===== src/rtl/mem_ctrl_if.sv =====
// rtl/mem_ctrl_if.sv - fetch, data-access and byte-wide RAM bus signals of mem_ctrl
interface mem_ctrl_if;
   logic        if_req;
   logic [31:0] if_addr;
   logic [31:0] inst_o;
   logic        if_done;

   logic        load_or_not;
   logic        store_or_not;
   logic [31:0] mem_addr_i;
   logic [2:0]  num_of_bytes;
   logic [31:0] store_data;
   logic [31:0] load_data;
   logic        mem_enable;

   logic [7:0]  ram_din;
   logic [7:0]  ram_dout;
   logic [31:0] ram_a;
   logic        ram_wr;

   // The controller side.
   modport slave (
      input  if_req, if_addr, load_or_not, store_or_not, mem_addr_i,
             num_of_bytes, store_data, ram_din,
      output inst_o, if_done, load_data, mem_enable, ram_dout, ram_a, ram_wr
   );

   // The requesters and the RAM.
   modport master (
      output if_req, if_addr, load_or_not, store_or_not, mem_addr_i,
             num_of_bytes, store_data, ram_din,
      input  inst_o, if_done, load_data, mem_enable, ram_dout, ram_a, ram_wr
   );
endinterface


===== src/rtl/mem_ctrl.sv =====
// rtl/mem_ctrl.sv - arbitrates MEM loads/stores against IF fetches and serialises
// each access into little-endian byte transactions on an 8-bit RAM bus
module mem_ctrl (
   input  logic      clk,
   input  logic      rst,
   input  logic      rdy,
   mem_ctrl_if.slave bus
);
   typedef enum logic [1:0] {IDLE, LOAD, STORE, FETCH} state_e;

   state_e      state_q, state_d;
   logic [2:0]  cnt_q, cnt_d;
   logic [2:0]  n_q, n_d;
   logic [31:0] base_q, base_d;
   logic [31:0] wdata_q, wdata_d;
   logic [31:0] cap_q, cap_d;
   logic [31:0] ram_a_q, ram_a_d;
   logic [7:0]  ram_dout_q, ram_dout_d;
   logic        ram_wr_q, ram_wr_d;
   logic [31:0] load_data_q, load_data_d;
   logic [31:0] inst_q, inst_d;
   logic        mem_en_q, mem_en_d;
   logic        if_done_q, if_done_d;

   logic        accept;
   logic [2:0]  nxt;
   logic [2:0]  req_n;
   logic [31:0] req_addr;
   logic [31:0] assembled;

   // A done output still high means the request being retired is still asserted.
   assign accept = (state_q == IDLE) && !if_done_q && !mem_en_q
                   && (bus.load_or_not || bus.store_or_not || bus.if_req);

   assign nxt = cnt_q + 3'd1;

   always_comb begin
      req_n    = 3'd4;
      req_addr = bus.if_addr;
      if (bus.load_or_not || bus.store_or_not) begin
         req_addr = bus.mem_addr_i;
         case (bus.num_of_bytes)
            3'd1:    req_n = 3'd1;
            3'd2:    req_n = 3'd2;
            default: req_n = 3'd4;
         endcase
      end
   end

   // ram_din now carries byte cnt_q-1, whose address went out two edges ago.
   assign assembled = (cnt_q == 3'd0) ? cap_q
                      : (cap_q | ({24'd0, bus.ram_din} << {cnt_q - 3'd1, 3'b000}));

   always_comb begin
      state_d = state_q;
      case (state_q)
         IDLE: begin
            if (accept) begin
               if (bus.load_or_not)       state_d = LOAD;
               else if (bus.store_or_not) state_d = STORE;
               else                       state_d = FETCH;
            end
         end
         LOAD, FETCH: if (cnt_q == n_q) state_d = IDLE;
         STORE:       if (nxt == n_q)   state_d = IDLE;
         default:     state_d = IDLE;
      endcase
   end

   always_comb begin
      cnt_d       = cnt_q;
      n_d         = n_q;
      base_d      = base_q;
      wdata_d     = wdata_q;
      cap_d       = cap_q;
      ram_a_d     = ram_a_q;
      ram_dout_d  = ram_dout_q;
      ram_wr_d    = 1'b0;
      load_data_d = load_data_q;
      inst_d      = inst_q;
      mem_en_d    = 1'b0;
      if_done_d   = 1'b0;
      case (state_q)
         IDLE: begin
            if (accept) begin
               cnt_d   = 3'd0;
               n_d     = req_n;
               base_d  = req_addr;
               wdata_d = bus.store_data;
               cap_d   = '0;
               ram_a_d = req_addr;
               if (!bus.load_or_not && bus.store_or_not) begin
                  ram_dout_d = bus.store_data[7:0];
                  ram_wr_d   = 1'b1;
               end
            end
         end
         LOAD, FETCH: begin
            cnt_d = nxt;
            cap_d = assembled;
            if (nxt < n_q) ram_a_d = base_q + {29'd0, nxt};
            if (cnt_q == n_q) begin
               if (state_q == LOAD) begin
                  load_data_d = assembled;
                  mem_en_d    = 1'b1;
               end else begin
                  inst_d    = assembled;
                  if_done_d = 1'b1;
               end
            end
         end
         STORE: begin
            cnt_d = nxt;
            if (nxt == n_q) begin
               mem_en_d = 1'b1;
            end else begin
               ram_a_d    = base_q + {29'd0, nxt};
               ram_dout_d = wdata_q[{nxt[1:0], 3'b000} +: 8];
               ram_wr_d   = 1'b1;
            end
         end
         default: ;
      endcase
   end

   always_ff @(posedge clk or negedge rst) begin
      if (!rst)     state_q <= IDLE;
      else if (rdy) state_q <= state_d;
   end

   always_ff @(posedge clk or negedge rst) begin
      if (!rst) begin
         cnt_q       <= '0;
         n_q         <= '0;
         base_q      <= '0;
         wdata_q     <= '0;
         cap_q       <= '0;
         ram_a_q     <= '0;
         ram_dout_q  <= '0;
         ram_wr_q    <= 1'b0;
         load_data_q <= '0;
         inst_q      <= '0;
         mem_en_q    <= 1'b0;
         if_done_q   <= 1'b0;
      end else if (rdy) begin
         cnt_q       <= cnt_d;
         n_q         <= n_d;
         base_q      <= base_d;
         wdata_q     <= wdata_d;
         cap_q       <= cap_d;
         ram_a_q     <= ram_a_d;
         ram_dout_q  <= ram_dout_d;
         ram_wr_q    <= ram_wr_d;
         load_data_q <= load_data_d;
         inst_q      <= inst_d;
         mem_en_q    <= mem_en_d;
         if_done_q   <= if_done_d;
      end
   end

   // A write held across a stall must not commit until rdy returns.
   assign bus.ram_wr     = ram_wr_q & rdy;
   assign bus.ram_a      = ram_a_q;
   assign bus.ram_dout   = ram_dout_q;
   assign bus.inst_o     = inst_q;
   assign bus.if_done    = if_done_q;
   assign bus.load_data  = load_data_q;
   assign bus.mem_enable = mem_en_q;
endmodule


===== src/flat_wrapper.sv =====
// flat-port wrapper written by rule: the top's interface ports become plain ports
module mem_ctrl_flat 
  (clk, rst, rdy, bus_if_req, bus_if_addr, bus_load_or_not, bus_store_or_not, bus_mem_addr_i, bus_num_of_bytes, bus_store_data, bus_ram_din, bus_inst_o, bus_if_done, bus_load_data, bus_mem_enable, bus_ram_dout, bus_ram_a, bus_ram_wr);
  mem_ctrl_if bus_i ();
  input  logic clk;
  input  logic rst;
  input  logic rdy;
  input wire logic [$bits(bus_i.if_req)-1:0] bus_if_req;
  input wire logic [$bits(bus_i.if_addr)-1:0] bus_if_addr;
  input wire logic [$bits(bus_i.load_or_not)-1:0] bus_load_or_not;
  input wire logic [$bits(bus_i.store_or_not)-1:0] bus_store_or_not;
  input wire logic [$bits(bus_i.mem_addr_i)-1:0] bus_mem_addr_i;
  input wire logic [$bits(bus_i.num_of_bytes)-1:0] bus_num_of_bytes;
  input wire logic [$bits(bus_i.store_data)-1:0] bus_store_data;
  input wire logic [$bits(bus_i.ram_din)-1:0] bus_ram_din;
  output wire logic [$bits(bus_i.inst_o)-1:0] bus_inst_o;
  output wire logic [$bits(bus_i.if_done)-1:0] bus_if_done;
  output wire logic [$bits(bus_i.load_data)-1:0] bus_load_data;
  output wire logic [$bits(bus_i.mem_enable)-1:0] bus_mem_enable;
  output wire logic [$bits(bus_i.ram_dout)-1:0] bus_ram_dout;
  output wire logic [$bits(bus_i.ram_a)-1:0] bus_ram_a;
  output wire logic [$bits(bus_i.ram_wr)-1:0] bus_ram_wr;
  assign bus_i.if_req = bus_if_req;
  assign bus_i.if_addr = bus_if_addr;
  assign bus_i.load_or_not = bus_load_or_not;
  assign bus_i.store_or_not = bus_store_or_not;
  assign bus_i.mem_addr_i = bus_mem_addr_i;
  assign bus_i.num_of_bytes = bus_num_of_bytes;
  assign bus_i.store_data = bus_store_data;
  assign bus_i.ram_din = bus_ram_din;
  assign bus_inst_o = bus_i.inst_o;
  assign bus_if_done = bus_i.if_done;
  assign bus_load_data = bus_i.load_data;
  assign bus_mem_enable = bus_i.mem_enable;
  assign bus_ram_dout = bus_i.ram_dout;
  assign bus_ram_a = bus_i.ram_a;
  assign bus_ram_wr = bus_i.ram_wr;
  mem_ctrl u_core (.clk(clk), .rst(rst), .rdy(rdy), .bus(bus_i));
endmodule

===== config.mk =====
export PLATFORM = asap7
export DESIGN_NAME = mem_ctrl_flat
export DESIGN_NICKNAME = d
export VERILOG_FILES = /design/src/rtl/mem_ctrl_if.sv /design/src/rtl/mem_ctrl.sv /design/src/flat_wrapper.sv
export SDC_FILE = /design/constraint.sdc
export NUM_CORES = 1
export LEC_CHECK = 0
export ABC_AREA = 1
export BUFFER_PORTS_ARGS = -buffer_cell BUFx4_ASAP7_75t_R
export CORE_AREA = 3 3 21.7 21.9
export CORNER = BC
export CTS_CLUSTER_DIAMETER = 25
export DETAILED_ROUTE_END_ITERATION = 8
export DIE_AREA = 0 0 24.7 24.9
export HOLD_SLACK_MARGIN = 2.0
export PLACE_DENSITY = 0.78
export RECOVER_POWER = 25
export SLEW_MARGIN = 20
export SYNTH_ARGS = -nofsm -noshare
export SYNTH_HDL_FRONTEND = slang
export SYNTH_SLANG_ARGS = --single-unit

===== constraint.sdc =====
# times in ps, capacitances in fF
create_clock -name clk -period 287 [get_ports clk]
set_input_delay 14.35 -clock clk [delete_from_list [all_inputs] [get_ports clk]]
set_output_delay 14.35 -clock clk [all_outputs]
set_load 0.5 [all_outputs]

; ---- After elaboration in Yosys (flattened, before gate mapping)
; Cells that the tools add are included.
; W data, S select, Z words.
[word_totals]
register_bits = 211
in_bits = 113
elab_cells = 91
[classes]
add_sub_neg = 3
n_lt_le_gt_ge = 1
eq_ne = 13
n_shift = 2
mux = 33
bitwise = 3
n_reduce_logical = 23
[op_table]
columns = operator, count
row1 = $mux W32, 6
row2 = $pmux W32 S3, 1
row3 = $pmux W32 S2, 1
row4 = $add A32 B3 Y32, 1
row5 = $or A32 B32 Y32, 1
row6 = $shiftx A32 B6 Y8, 1
row7 = $shl A8 B6 Y32, 1
row8 = $mux W8, 3
row9 = $pmux W8 S2, 1
row10 = $reduce_and A4 Y1, 4
row11 = $pmux W3 S2, 2
row12 = $mux W1, 10
row13 = $mux W2, 4
row14 = $ne A2 B1 Y1 const B, 4
row15 = $eq A3 B3 Y1, 2
row16 = $mux W3, 2
row17 = $pmux W2 S3, 1
row18 = $reduce_and A3 Y1, 2
row19 = $reduce_and A5 Y1, 1
row20 = $eq A2 B2 Y1 const B, 2
row21 = $logic_and A1 B1 Y1, 4
row22 = $ne A2 B2 Y1 const B, 2
row23 = $pmux W1 S2, 2
row24 = $reduce_bool A2 Y1, 2
row25 = 15 further kinds, 18

; ---- Logic depth before layout (Yosys ltp)
; Gate-level depths: netlist of the first run.
[depth]
ltp_word = 6
ltp_mapped = 13

; ---- Worst setup path before layout of the first run
; OpenSTA, ideal clock, no wires.
[synth_path]
path_type = flip-flop to flip-flop
from = reg u_core.cnt_q[0]
to = reg u_core.ram_a_q[27] (netlist: u_core.bus.ram_a[27])
setup_time_ps = 15.3
arrival_time_ps = 280.6
required_ps = 271.7
path_slack_ps = -8.8
path_stages_with_launch = 14
path_cell_list = DFFASRHQNx1 BUFx6f INVx1 NOR2x1 FAx1 INVx1 FAx1 NOR2x1 NAND2x1 NOR2x1 NAND2x1 XOR2x2 AOI21x1 OAI21x1
[synth_between]
elab_chain_cells = 4
[synth_rtl]
columns = element, line
row1 = start: declaration, mem_ctrl.sv:12  ; logic [2:0] cnt_q, cnt_d;
row2 = start signal: assignment, mem_ctrl.sv:146  ; cnt_q <= cnt_d;
row3 = $add A3 B1 Y3 (*), mem_ctrl.sv:35  ; assign nxt = cnt_q + 3'd1;
row4 = "$add A32 B3 Y32, or another cell as far along", "mem_ctrl.sv:101, mem_ctrl.sv:117"
row5 = "$mux W32, or another cell as far along", mem_ctrl.sv:114  ; if (nxt == n_q) begin
row6 = $pmux W32 S3 / $reduce_and A4 Y1 (equally long branches), --
row7 = end signal: assignment, mem_ctrl.sv:151  ; ram_a_q <= ram_a_d;
row8 = end: declaration, mem_ctrl.sv:17  ; logic [31:0] ram_a_q, ram_a_d;
; Every way passes the cells marked *; elsewhere a longest branch is shown, timed or not. The select of a mux whose other input is x is not followed.
; A chain may end at the register's enable or synchronous reset.

; ---- Final worst setup path of the first run
[layout_path]
from = reg u_core.cnt_q[0]
to = reg u_core.ram_a_q[23] (netlist: u_core.bus.ram_a[23])
; Same word-level chain as after synthesis.

==> metrics, run 1 <==
outcome finished, final reports clean; worst r2r src u_core.cnt_q[0]; Fin Hold WS 4.91 ps; Setup Crit Path Kind reg2reg; fmax 3.57 GHz; pwr dens 28000 mW/mm^2; Final Power 6.79 mW; final WL roughly 4.8 mm; Yosys cell types 30; CP required 343 ps; Pre-antenna DRT Iters 4; FF-to-FF path depth 11; Startpoint Class flop; Clock Latency Late Sink roughly 73 ps; most frequent cells in the layout 315 x BUFx2, 228 x AO21x1, 224 x INVx1, 222 x BUFx4; first-pass GRT wire length between 7 and 8 mm; Max Cap Viol 0; Worst Setup EP u_core.bus.ram_a[23]; Final setup viols 0; Worst-path clk slew 12 ps; Worst slew margin 17.9%; via count between 10000 and 15000; Num CTS Buffers 25; Worst Clk Skew 4.79 ps; most common cell after layout, fill and taps aside BUFx2; Hold Path Class in2reg; CORE AREA 347 um^2; Die Y 24.9 um; CTS tree done; Die Wd roughly 25 um; Final Max Tran Viols 0; Crit Path Max Fanout 7; Final ANT Viol Nets 0; Critical Path Start u_core.cnt_q[0]; Die ar. 615 um^2; Avg Inst Size Synth 0.132 um^2; Placed Instance Area ~210 um^2; clock tree buffer depth 3; num ports 220; GRT Resource Usage Total 9.23%; Detail Route M3 WL approximately 2.3 mm; VDD IR max ~0.010 V; Detail Placement HPWL 3.50 mm; worst path arrival time 336 ps; DRC Markers 0; GPL Wtd Cong 0.597; CP endpoint kind flop; initial core utilization approximately 52%; unrepaired setup endpoints after global routing true; filler instances 1715; Antenna diodes 0; worst hold path startpoint bus_ram_din[7]; crit share post-route 97.6%; Worst-Margin Slew approximately 260 ps; worst r2r dst u_core.bus.ram_a[23]; largest net degree at the start of global routing 67; Main synth FF type DFFASRHQNx1; H-tree Lvls 1; WL M4 733 um; area delta synth->final 35.5%; vias per cell 6.51; register area share after synthesis 44.6%; vias in the first global route roughly 14000; M2 Routed Length 1.61 mm; Synth warnings 1; r2r setup slk 7 ps; Mapped Area 179 um^2; Synth Register Bits 211; Final nets 2214; CTS root buf BUFx4; Final Hold Fails 0; # rows 69; port bufs 219; crit path time final 280 ps; Leak Pwr 126 nW; FFs w/ async S/R, synth 100%; Cells after Synth 1360; count of clock tree sinks 211; gr ovfl total 0; wire length per cell 2.15 um; drt first-iter violations between 300 and 400; post-route cell area 243 um^2; share of layout cells above drive strength 1 between 30% and 40%
==> worst max-delay path, cell delays in order, from the launching register on <==
cell and delay [ps]:
DFFASRHQNx1 52, BUFx6f 21, OAI21x1 13, INVx2 15
NOR2x1 15, FAx1 39, NOR3x1 26, NAND2x1 23
NOR2x1 12, XOR2x2 26, AOI21x1 8, OAI21x1 12
==> worst min-delay path by stage <==
| stage | slack (ps) | cells after the start | end |
|---|---|---|---|
| final | 5 | 5 | u_core.bus.load_data[31] |
| after floorplan | -3 | 0 | u_core.base_q[0] |
| after detailed placement | 29 | 1 | u_core.bus.load_data[8] |
| after global routing | 2 | 6 | u_core.wdata_q[23] |
| after global placement | 30 | 1 | u_core.bus.load_data[8] |
| after CTS | 2 | 5 | u_core.bus.inst_o[19] |
==> sequential cells by signal, summed over array words and instances, names as in the netlist <==
name and flops:
u_core.n_q 3, u_core.bus.ram_a 32, u_core.wdata_q 32, u_core.bus.load_data 32, u_core.cap_q 32, u_core.bus.ram_dout 8, u_core.ram_wr_q 1, u_core.bus.mem_enable 1
u_core.base_q 32, u_core.bus.if_done 1, u_core.state_q 2, u_core.bus.inst_o 32, u_core.cnt_q 3
==> layout make-up <==
type	count	area (um^2)	area share, %
well taps	138	4.02	1.66
clock buffers	40	6.30	2.59
multi-input cells	846	83.8	34.5
clock inverters	2	0.146	0.0600
inverters	230	10.1	4.18
tie cells	211	9.23	3.80
flip-flops and latches	211	80.0	32.9
repair buffers	574	49.4	20.3
==> report_power, final <==
part / total [mW] / switching, mW / internal (mW)
registers: 2.08 / 0.346 / 1.74
logic: 3.75 / 1.96 / 1.79
clock network: 0.960 / 0.399 / 0.561
total: 6.79 / 2.71 / 4.09
==> metrics by stage <==
step           util [%]  worst slack, ps  TNS [ps]  std cells
6_report           70.0             6.77         0       2252
5_1_grt            70.0            -1.15     -3.07       2252
4_1_cts            70.0            0.446         0       2246
3_5_place_dp       61.7           -0.423    -0.423       1899
3_3_place_gp       61.7             4.31         0       1899
2_1_floorplan         -            -6.74     -25.1       1570
==> per-layer routing <==
layer / global-route usage, % / share of wire [%]
M7: 0 / 0
M4: 4.34 / 15
M6: 0 / 0
M5: 2.12 / 4.1
M2: 19.9 / 33
M3: 18.7 / 47
==> logic make-up after synthesis <==
family          synth area share, %
simple gates                   23.0
compound gates                 21.7
buf+inv                        8.74
flops                          44.6
xor+xnor                       1.70
fa+ha+maj                     0.228
other cells                  0.0244
==> synthesized netlist by cell type (5+ instances only) <==
master	n	share of area (%)
AND3x1	64	3.1
BUFx2	64	2.6
NOR2x1	163	8.0
XOR2x2	14	1.3
NAND2x1	83	4.0
AO21x1	228	11
INVx2	5	0.16
NOR3x1	10	0.89
XNOR2x2	5	0.45
DFFASRHQNx1	211	45
NAND3x1	26	2.3
OAI21x1	83	5.4
AND2x2	79	3.9
AND4x1	5	0.28
AOI21x1	43	2.8
AO22x1	13	0.95
INVx1	225	5.5
BUFx3	5	0.24
OA21x2	15	0.85
==> what timing repair did <==
| item | CTS | global route |
|---|---|---|
| setup buffers | 1 | 6 |
| gates resized for setup | 0 | 4 |
| gates cloned | 0 | 0 |
| endpoints found under the hold margin | 250 | 0 |
| hold buffers | 304 | 0 |
| pin swaps | 1 | 10 |
| endpoints found under the setup margin | 4 | 5 |
No activity file was read; power rests on OpenSTA's default activity.
==> run 2, diff against run 1 <==
--- a/config.mk
+++ b/config.mk
@@ -7,11 +7,11 @@
 export LEC_CHECK = 0
 export ABC_AREA = 1
 export BUFFER_PORTS_ARGS = -buffer_cell BUFx4_ASAP7_75t_R
-export CORE_AREA = 3 3 21.7 21.9
+export CORE_AREA = 3 3 18.8 25.3
 export CORNER = BC
 export CTS_CLUSTER_DIAMETER = 25
 export DETAILED_ROUTE_END_ITERATION = 8
-export DIE_AREA = 0 0 24.7 24.9
+export DIE_AREA = 0 0 21.8 28.3
 export HOLD_SLACK_MARGIN = 2.0
 export PLACE_DENSITY = 0.78
 export RECOVER_POWER = 25
==> run 2 against run 1 <==
  * Largest power group unchanged
  * Sequential share of layout area increased by 0.95 points
  * Sequential cell count unchanged
  * Final area decreased by 2.8%
  * Sequential power about the same
  * Setup slack got worse by 4.0 ps
  * Total power decreased by 3.9%
  * First-iteration DRC count decreased by 23%
  * Global-route usage decreased by 0.37 points
  * Largest cell class unchanged
==> metrics, run 2 (same netlist as run 1, synthesis figures left out) <==
Critical Path Slowest Stage Cell DFFASRHQNx1 (unchanged); Detail Placement HPWL 3.47 mm (was 3.50 mm); Die Y 28.3 um (was 24.9 um); wire length per cell 2.15 um (about the same); unrepaired setup endpoints after global routing true (unchanged); outcome finished, final reports clean (unchanged); GRT Resource Usage Total 8.87% (was 9.23%); num ports 220 (unchanged); hold depth 4 (was 5); critical path's top delay family simple AND/OR/NAND/NOR gates (unchanged); largest net degree at the start of global routing 65 (was 67); Startpoint Class flop (unchanged); CTS tree done (unchanged); Clock Latency Late Sink 63 ps (was 73 ps); Max Cap Viol 0 (unchanged); drt first-iter violations 252 (was 328); most common cell after layout, fill and taps aside AO21x1 (was BUFx2); gr ovfl total 0 (unchanged); CP required 332 ps (was 343 ps); port bufs 219 (unchanged); crit-path cells XOR2x2, FAx1, INVx1, FAx1, NOR2x1, NAND2x1, NOR2x1, NAND2x1, XOR2x2, AOI21x1, OAI21x1 (was BUFx6f, OAI21x1, INVx2, NOR2x1, FAx1, NOR3x1, NAND2x1, NOR2x1, XOR2x2, AOI21x1, OAI21x1); vias per cell 6.46 (was 6.51); DRC Markers 0 (unchanged); final WL 4.66 mm (was 4.84 mm); Buf+Inv Stages, Crit Path 1 (was 2); Worst-Margin Slew 231 ps (was 263 ps); max incr delay on CP 52 ps (about the same); Hold Path Class in2reg (unchanged); pre-CTS WS 1.09 ps (was -0.423 ps); Num CTS Buffers 12 (was 25); GPL Wtd Cong 0.592 (was 0.597); fmax 3.52 GHz (was 3.57 GHz); Final nets 2120 (was 2214); CP endpoint kind flop (unchanged); Worst slew margin 27.8% (was 17.9%); Antenna diodes 0 (unchanged); vias in the first global route 13100 (was 13600); area delta synth->final 31.7% (was 35.5%); crit path time final 284 ps (was 280 ps); initial core utilization 52.0% (was 51.7%); critical path depth in cells 11 (unchanged); multi-input logic area 83.8 um^2 (unchanged); Leak Pwr 122 nW (was 126 nW); CORE AREA 345 um^2 (was 347 um^2); Pre-antenna DRT Iters 6 (was 4); crit share post-route 99.0% (was 97.6%); FF-to-FF path depth 11 (unchanged); first-pass GRT wire length 7.17 mm (was 7.40 mm); share of layout cells above drive strength 1 31.7% (was 35.1%); Final ANT Viol Nets 0 (unchanged); Final Max Tran Viols 0 (unchanged); H-tree Lvls 1 (unchanged); filler instances 1770 (was 1715); Worst-path clk slew 15 ps (was 12 ps); VDD IR max 0.0125 V (was 0.0102 V); Final Hold Fails 0 (unchanged); setup ws final 2.82 ps (was 6.77 ps); Worst Clk Skew 6.49 ps (was 4.79 ps); Die Wd 21.8 um (was 24.7 um); register area 80.0 um^2 (unchanged); CTS root buf BUFx8 (was BUFx4); most frequent cells in the layout 228 x AO21x1, 224 x INVx1, 224 x BUFx2, 219 x BUFx4 (was 315 x BUFx2, 228 x AO21x1, 224 x INVx1, 222 x BUFx4); Setup Crit Path Kind reg2reg (unchanged); pwr dens 27600 mW/mm^2 (was 28000 mW/mm^2); # rows 81 (was 69); Die ar. 617 um^2 (was 615 um^2); count of clock tree sinks 211 (unchanged); worst path arrival time 329 ps (was 336 ps); via count 14000 (was 14700); Final setup viols 0 (unchanged); clock tree buffer depth 3 (unchanged); Crit Path Max Fanout 5 (was 7); Final Power 6.53 mW (was 6.79 mW)
## run 2: cell count changes in the layout (fill, tap and decap cells not counted), moves of 2 or more
cell     change
BUFx12       -2
BUFx16f     +10
BUFx2       -91
BUFx4        -3
BUFx6f       +3
BUFx8       -21
## run 2: through the flow
step / std cells / util [%] / hold WS, ps / setup TNS (ps) / instance area (um^2)
floorplan: 1570 / - / -2.55 / -25.1 / 189
global placement: 1922 / 62.2 / 24.8 / 0 / 215
detailed placement: 1922 / 62.2 / 24.4 / 0 / 215
CTS: 2160 / 68.2 / 2.05 / 0 / 235
global route: 2171 / 68.5 / 2.39 / -11.3 / 236
finish: 2171 / 68.5 / 3.49 / 0 / 236
## run 2: final cells by class
cell class | instances | share of cell area [%]
clock buffers | 17 | 1.93
clock inverters | 1 | 0.0309
inverters | 230 | 4.30
multi-input cells | 846 | 35.5
flip-flops and latches | 211 | 33.9
well taps | 162 | 2.00
tie cells | 211 | 3.91
repair buffers | 493 | 18.5
## run 2: routing by layer
metal	GRT usage (%)	wire, um	vias to the layer above
M2	18.0	1500	7610
M1	-	-	5379
M7	0	0	-
M3	18.5	2290	913
M4	4.60	679	127
M5	2.09	184	0
M6	0	0	0
## run 2: worst min-delay path, stage by stage
cell and delay, ps:
BUFx2 11, BUFx4 18, AO21x1 17, AO21x1 15
## run 2: path summary, 6_finish.rpt
kind	startpoint	end	slack [ps]
setup / recovery	u_core.cnt_q[0]	u_core.bus.ram_a[27]	3
hold / removal	bus_ram_din[2]	u_core.bus.inst_o[18]	3
setup reg to reg	u_core.cnt_q[0]	u_core.bus.ram_a[27]	3
hold reg to reg	u_core.bus.ram_a[3]	u_core.bus.ram_a[3]	39
max in group asynchronous	rst	u_core.cap_q[15]	182
min in group asynchronous	rst	u_core.base_q[30]	18
## run 2: repair_timing
action                                 4_1_cts  5_1_grt
endpoints found under the hold margin      197        5
setup buffers                                1       10
resized for setup                            0        3
hold buffers                               219        1
pin swaps                                    1        7
setup endpoints to repair                    1        6
cloned                                       0        0
## run 2: where the power goes
part / switching [mW] / internal, mW
combinational: 1.92 / 1.72
clock: 0.376 / 0.444
sequential: 0.338 / 1.73
total: 2.63 / 3.90
==> run 3, diff against run 2 <==
--- a/config.mk
+++ b/config.mk
@@ -5,13 +5,12 @@
 export SDC_FILE = /design/constraint.sdc
 export NUM_CORES = 1
 export LEC_CHECK = 0
-export ABC_AREA = 1
 export BUFFER_PORTS_ARGS = -buffer_cell BUFx4_ASAP7_75t_R
-export CORE_AREA = 3 3 18.8 25.3
+export CORE_AREA = 3 3 18.4 24.7
 export CORNER = BC
 export CTS_CLUSTER_DIAMETER = 25
 export DETAILED_ROUTE_END_ITERATION = 8
-export DIE_AREA = 0 0 21.8 28.3
+export DIE_AREA = 0 0 21.4 27.7
 export HOLD_SLACK_MARGIN = 2.0
 export PLACE_DENSITY = 0.78
 export RECOVER_POWER = 25
==> run 3 against run 2 <==
  * Final cell count decreased by 7.2%
  * Fmax shrank 0.83%
  * Highest routed layer unchanged
  * Wire length decreased by 1.3%
  * Area after synthesis shrank 6.0%
  * First-iteration DRC count grew 13%
  * Sequential power up 8%
  * Non-clock buffer count is 3 higher
  * Sequential share of layout area is 1.8 points higher
  * Register-to-register slack worse by 2 ps
==> metrics, run 3 <==
DRC Markers 0 (unchanged); final non-filler cell total 2015 (was 2171); Main synth FF type DFFASRHQNx1 (unchanged); gr ovfl total 0 (unchanged); via count 13500 (was 14000); final WL 4.60 mm (was 4.66 mm); Final setup viols 0 (unchanged); WL M4 684 um (was 679 um); H-tree Lvls 1 (unchanged); Worst-path clk slew 21 ps (was 15 ps); Die Wd 21.4 um (was 21.8 um); Placed Instance Area 203 um^2 (was 215 um^2); FFs w/ async S/R, synth 100% (unchanged); most common cell after layout, fill and taps aside BUFx2 (was AO21x1); Antenna diodes 0 (unchanged); CORE AREA 327 um^2 (was 345 um^2); Hold Path Class in2reg (unchanged); Max Cap Viol 0 (unchanged); area delta synth->final 33.1% (was 31.7%); CTS root buf BUFx8 (unchanged); Final nets 1967 (was 2120); count of clock tree sinks 211 (unchanged); register area share after synthesis 47.4% (was 44.6%); Synth Register Bits 211 (unchanged); Crit Path Max Fanout 34 (was 5); GRT Resource Usage Total 9.07% (was 8.87%); outcome finished, final reports clean (unchanged); Final Max Tran Viols 0 (unchanged); Worst Clk Skew 6.27 ps (was 6.49 ps); Post-CTS Setup Inserts 0 (was 1); clock tree buffer depth 3 (unchanged); Mapped Area 169 um^2 (was 179 um^2); port bufs 219 (unchanged); Clock Latency Late Sink 62 ps (was 63 ps); GPL Wtd Cong 0.577 (was 0.592); Setup Crit Path Kind reg2reg (unchanged); Synth warnings 1 (unchanged); Startpoint Class flop (unchanged); ranking of synthesized cells by area DFFASRHQNx1 47%, OA21x2 8.7%, NAND2x1 7.1% (was DFFASRHQNx1 45%, AO21x1 11%, NOR2x1 8.0%); Avg Inst Size Synth 0.139 um^2 (was 0.132 um^2); Worst-Margin Slew 194 ps (was 231 ps); wire length per cell 2.28 um (was 2.15 um); Final Hold Fails 0 (unchanged); Synth top cells by count 211 x DFFASRHQNx1, 174 x INVx1, 143 x OA21x2, 137 x NAND2x1, 130 x AO21x1 (was 228 x AO21x1, 225 x INVx1, 211 x DFFASRHQNx1, 163 x NOR2x1); initial core utilization 51.6% (was 52.0%); crit share post-route 99.8% (was 99.0%); M2 Routed Length 1.40 mm (was 1.50 mm); fmax 3.49 GHz (was 3.52 GHz); VDD IR max 0.0113 V (was 0.0125 V); unrepaired setup endpoints after global routing true (unchanged); filler instances 1635 (was 1770); drt first-iter violations 284 (was 252); most frequent cells in the layout 246 x BUFx2, 218 x BUFx4, 211 x DFFASRHQNx1, 211 x TIEHIx1, 174 x INVx1 (was 228 x AO21x1, 224 x INVx1, 224 x BUFx2, 219 x BUFx4); CP endpoint kind flop (unchanged); Synth top area share 47.4% (was 44.6%); share of layout cells above drive strength 1 42.6% (was 31.7%); crit path time final 287 ps (was 284 ps); Pre-antenna DRT Iters 4 (was 6); DP Cell Count 1758 (was 1922); first-pass GRT wire length 6.94 mm (was 7.17 mm); worst path arrival time 334 ps (was 329 ps); Final ANT Viol Nets 0 (unchanged); Yosys cell types 40 (was 30); Num CTS Buffers 12 (unchanged); count leader, synth DFFASRHQNx1 (was AO21x1); vias per cell 6.67 (was 6.46); Fin Hold WS 1.44 ps (was 3.49 ps); Final Util 68.6% (was 68.5%); Worst slew margin 39.2% (was 27.8%); Setup TNS Final 0 ps (unchanged); Leak Pwr 125 nW (was 122 nW); Final Power 6.43 mW (was 6.53 mW); CP required 334 ps (was 332 ps); Detail Route M3 WL 2.24 mm (was 2.29 mm); num ports 220 (unchanged); largest net degree at the start of global routing 56 (was 65); Detail Placement HPWL 3.27 mm (was 3.47 mm); Die ar. 593 um^2 (was 617 um^2); post-synth top area cell DFFASRHQNx1 (unchanged); Cells after Synth 1209 (was 1360); Die Y 27.7 um (was 28.3 um); vias in the first global route 12500 (was 13100); setup ws final 0.452 ps (was 2.82 ps); pwr dens 28600 mW/mm^2 (was 27600 mW/mm^2); CTS tree done (unchanged); # rows 79 (was 81); post-route cell area 224 um^2 (was 236 um^2); pre-CTS WS 2.21 ps (was 1.09 ps)
[run 3: changes by cell type after synthesis, sizes merged, moves of 25 or more]
| cell | previous run | this run |
|---|---|---|
| NOR2 | 165 | 34 |
| OA21 | 15 | 143 |
| AO21 | 228 | 131 |
| OAI21 | 83 | 10 |
| INV | 230 | 175 |
| NAND2 | 84 | 138 |
| AND2 | 79 | 48 |
| OR3 | 1 | 32 |
| OA211 | 0 | 30 |
| NAND3 | 26 | 1 |
[run 3: area by class of cell]
| cell class | instances | area, um^2 | area share [%] |
|---|---|---|---|
| clock inverters | 3 | 0.277 | 0.123 |
| multi-input cells | 745 | 74.6 | 33.2 |
| repair buffers | 496 | 43.8 | 19.5 |
| tie cells | 211 | 9.23 | 4.11 |
| inverters | 175 | 7.67 | 3.42 |
| well taps | 158 | 4.61 | 2.05 |
| flip-flops and latches | 211 | 80.0 | 35.6 |
| clock buffers | 16 | 4.27 | 1.90 |
[run 3: final timing paths]
check / start / endpoint / slack (ps) / depth (start not counted)
max: u_core.cnt_q[1] / u_core.bus.ram_a[27] / 0.5 / 10
min: bus_ram_din[7] / u_core.bus.load_data[7] / 1 / 4
max reg2reg: u_core.cnt_q[1] / u_core.bus.ram_a[27] / 0.5 / 10
min reg2reg: u_core.bus.ram_a[4] / u_core.bus.ram_a[4] / 39 / 1
max in group asynchronous: rst / u_core.cnt_q[2] / 191 / 5
min in group asynchronous: rst / u_core.cap_q[4] / 17 / 5
[run 3: worst max-delay path, stage by stage, from the launching register on]
cell,delay [ps]
DFFASRHQNx1,47
BUFx10,25
OR3x1,20
AND2x2,20
FAx1,20
OR2x2,24
OR3x1,24
OR5x1,35
XOR2x2,25
AO21x1,13
OA21x2,15
[run 3: cells by family (layout without fill, tap and decap cells)]
logic type / Yosys count / after routing / share of synthesized area [%]
other: 1 / 211 / 0.0259
buffers and inverters: 252 / 690 / 8.35
AND/OR/NAND/NOR: 351 / 351 / 18.7
AO/OA/AOI/OAI: 365 / 365 / 22.7
adder cells (fa/ha/maj): 2 / 2 / 0.242
XOR/XNOR: 27 / 27 / 2.59
flip-flops: 211 / 211 / 47.4
[run 3: metal layers]
layer | vias to the layer above | track usage [%] | share of wire (%)
M1 | 5041 | - | -
M2 | 7299 | 18.4 | 30
M7 | - | 0 | 0
M5 | 0 | 3.34 | 5.9
M6 | 0 | 0 | 0
M3 | 954 | 18.6 | 49
M4 | 156 | 3.96 | 15
[run 3: what timing repair did]
item,in CTS,in global routing
pin swaps,0,2
gates resized for setup,1,3
setup endpoints to repair,1,2
endpoints found under the hold margin,240,4
hold buffers,231,7
[run 3: where the power goes]
group          internal, mW  switching, mW  leakage (nW)
combinational          1.92           1.46          95.5
clock                 0.423          0.387          4.43
sequential             1.81          0.425          24.9
total                  4.15           2.27           125
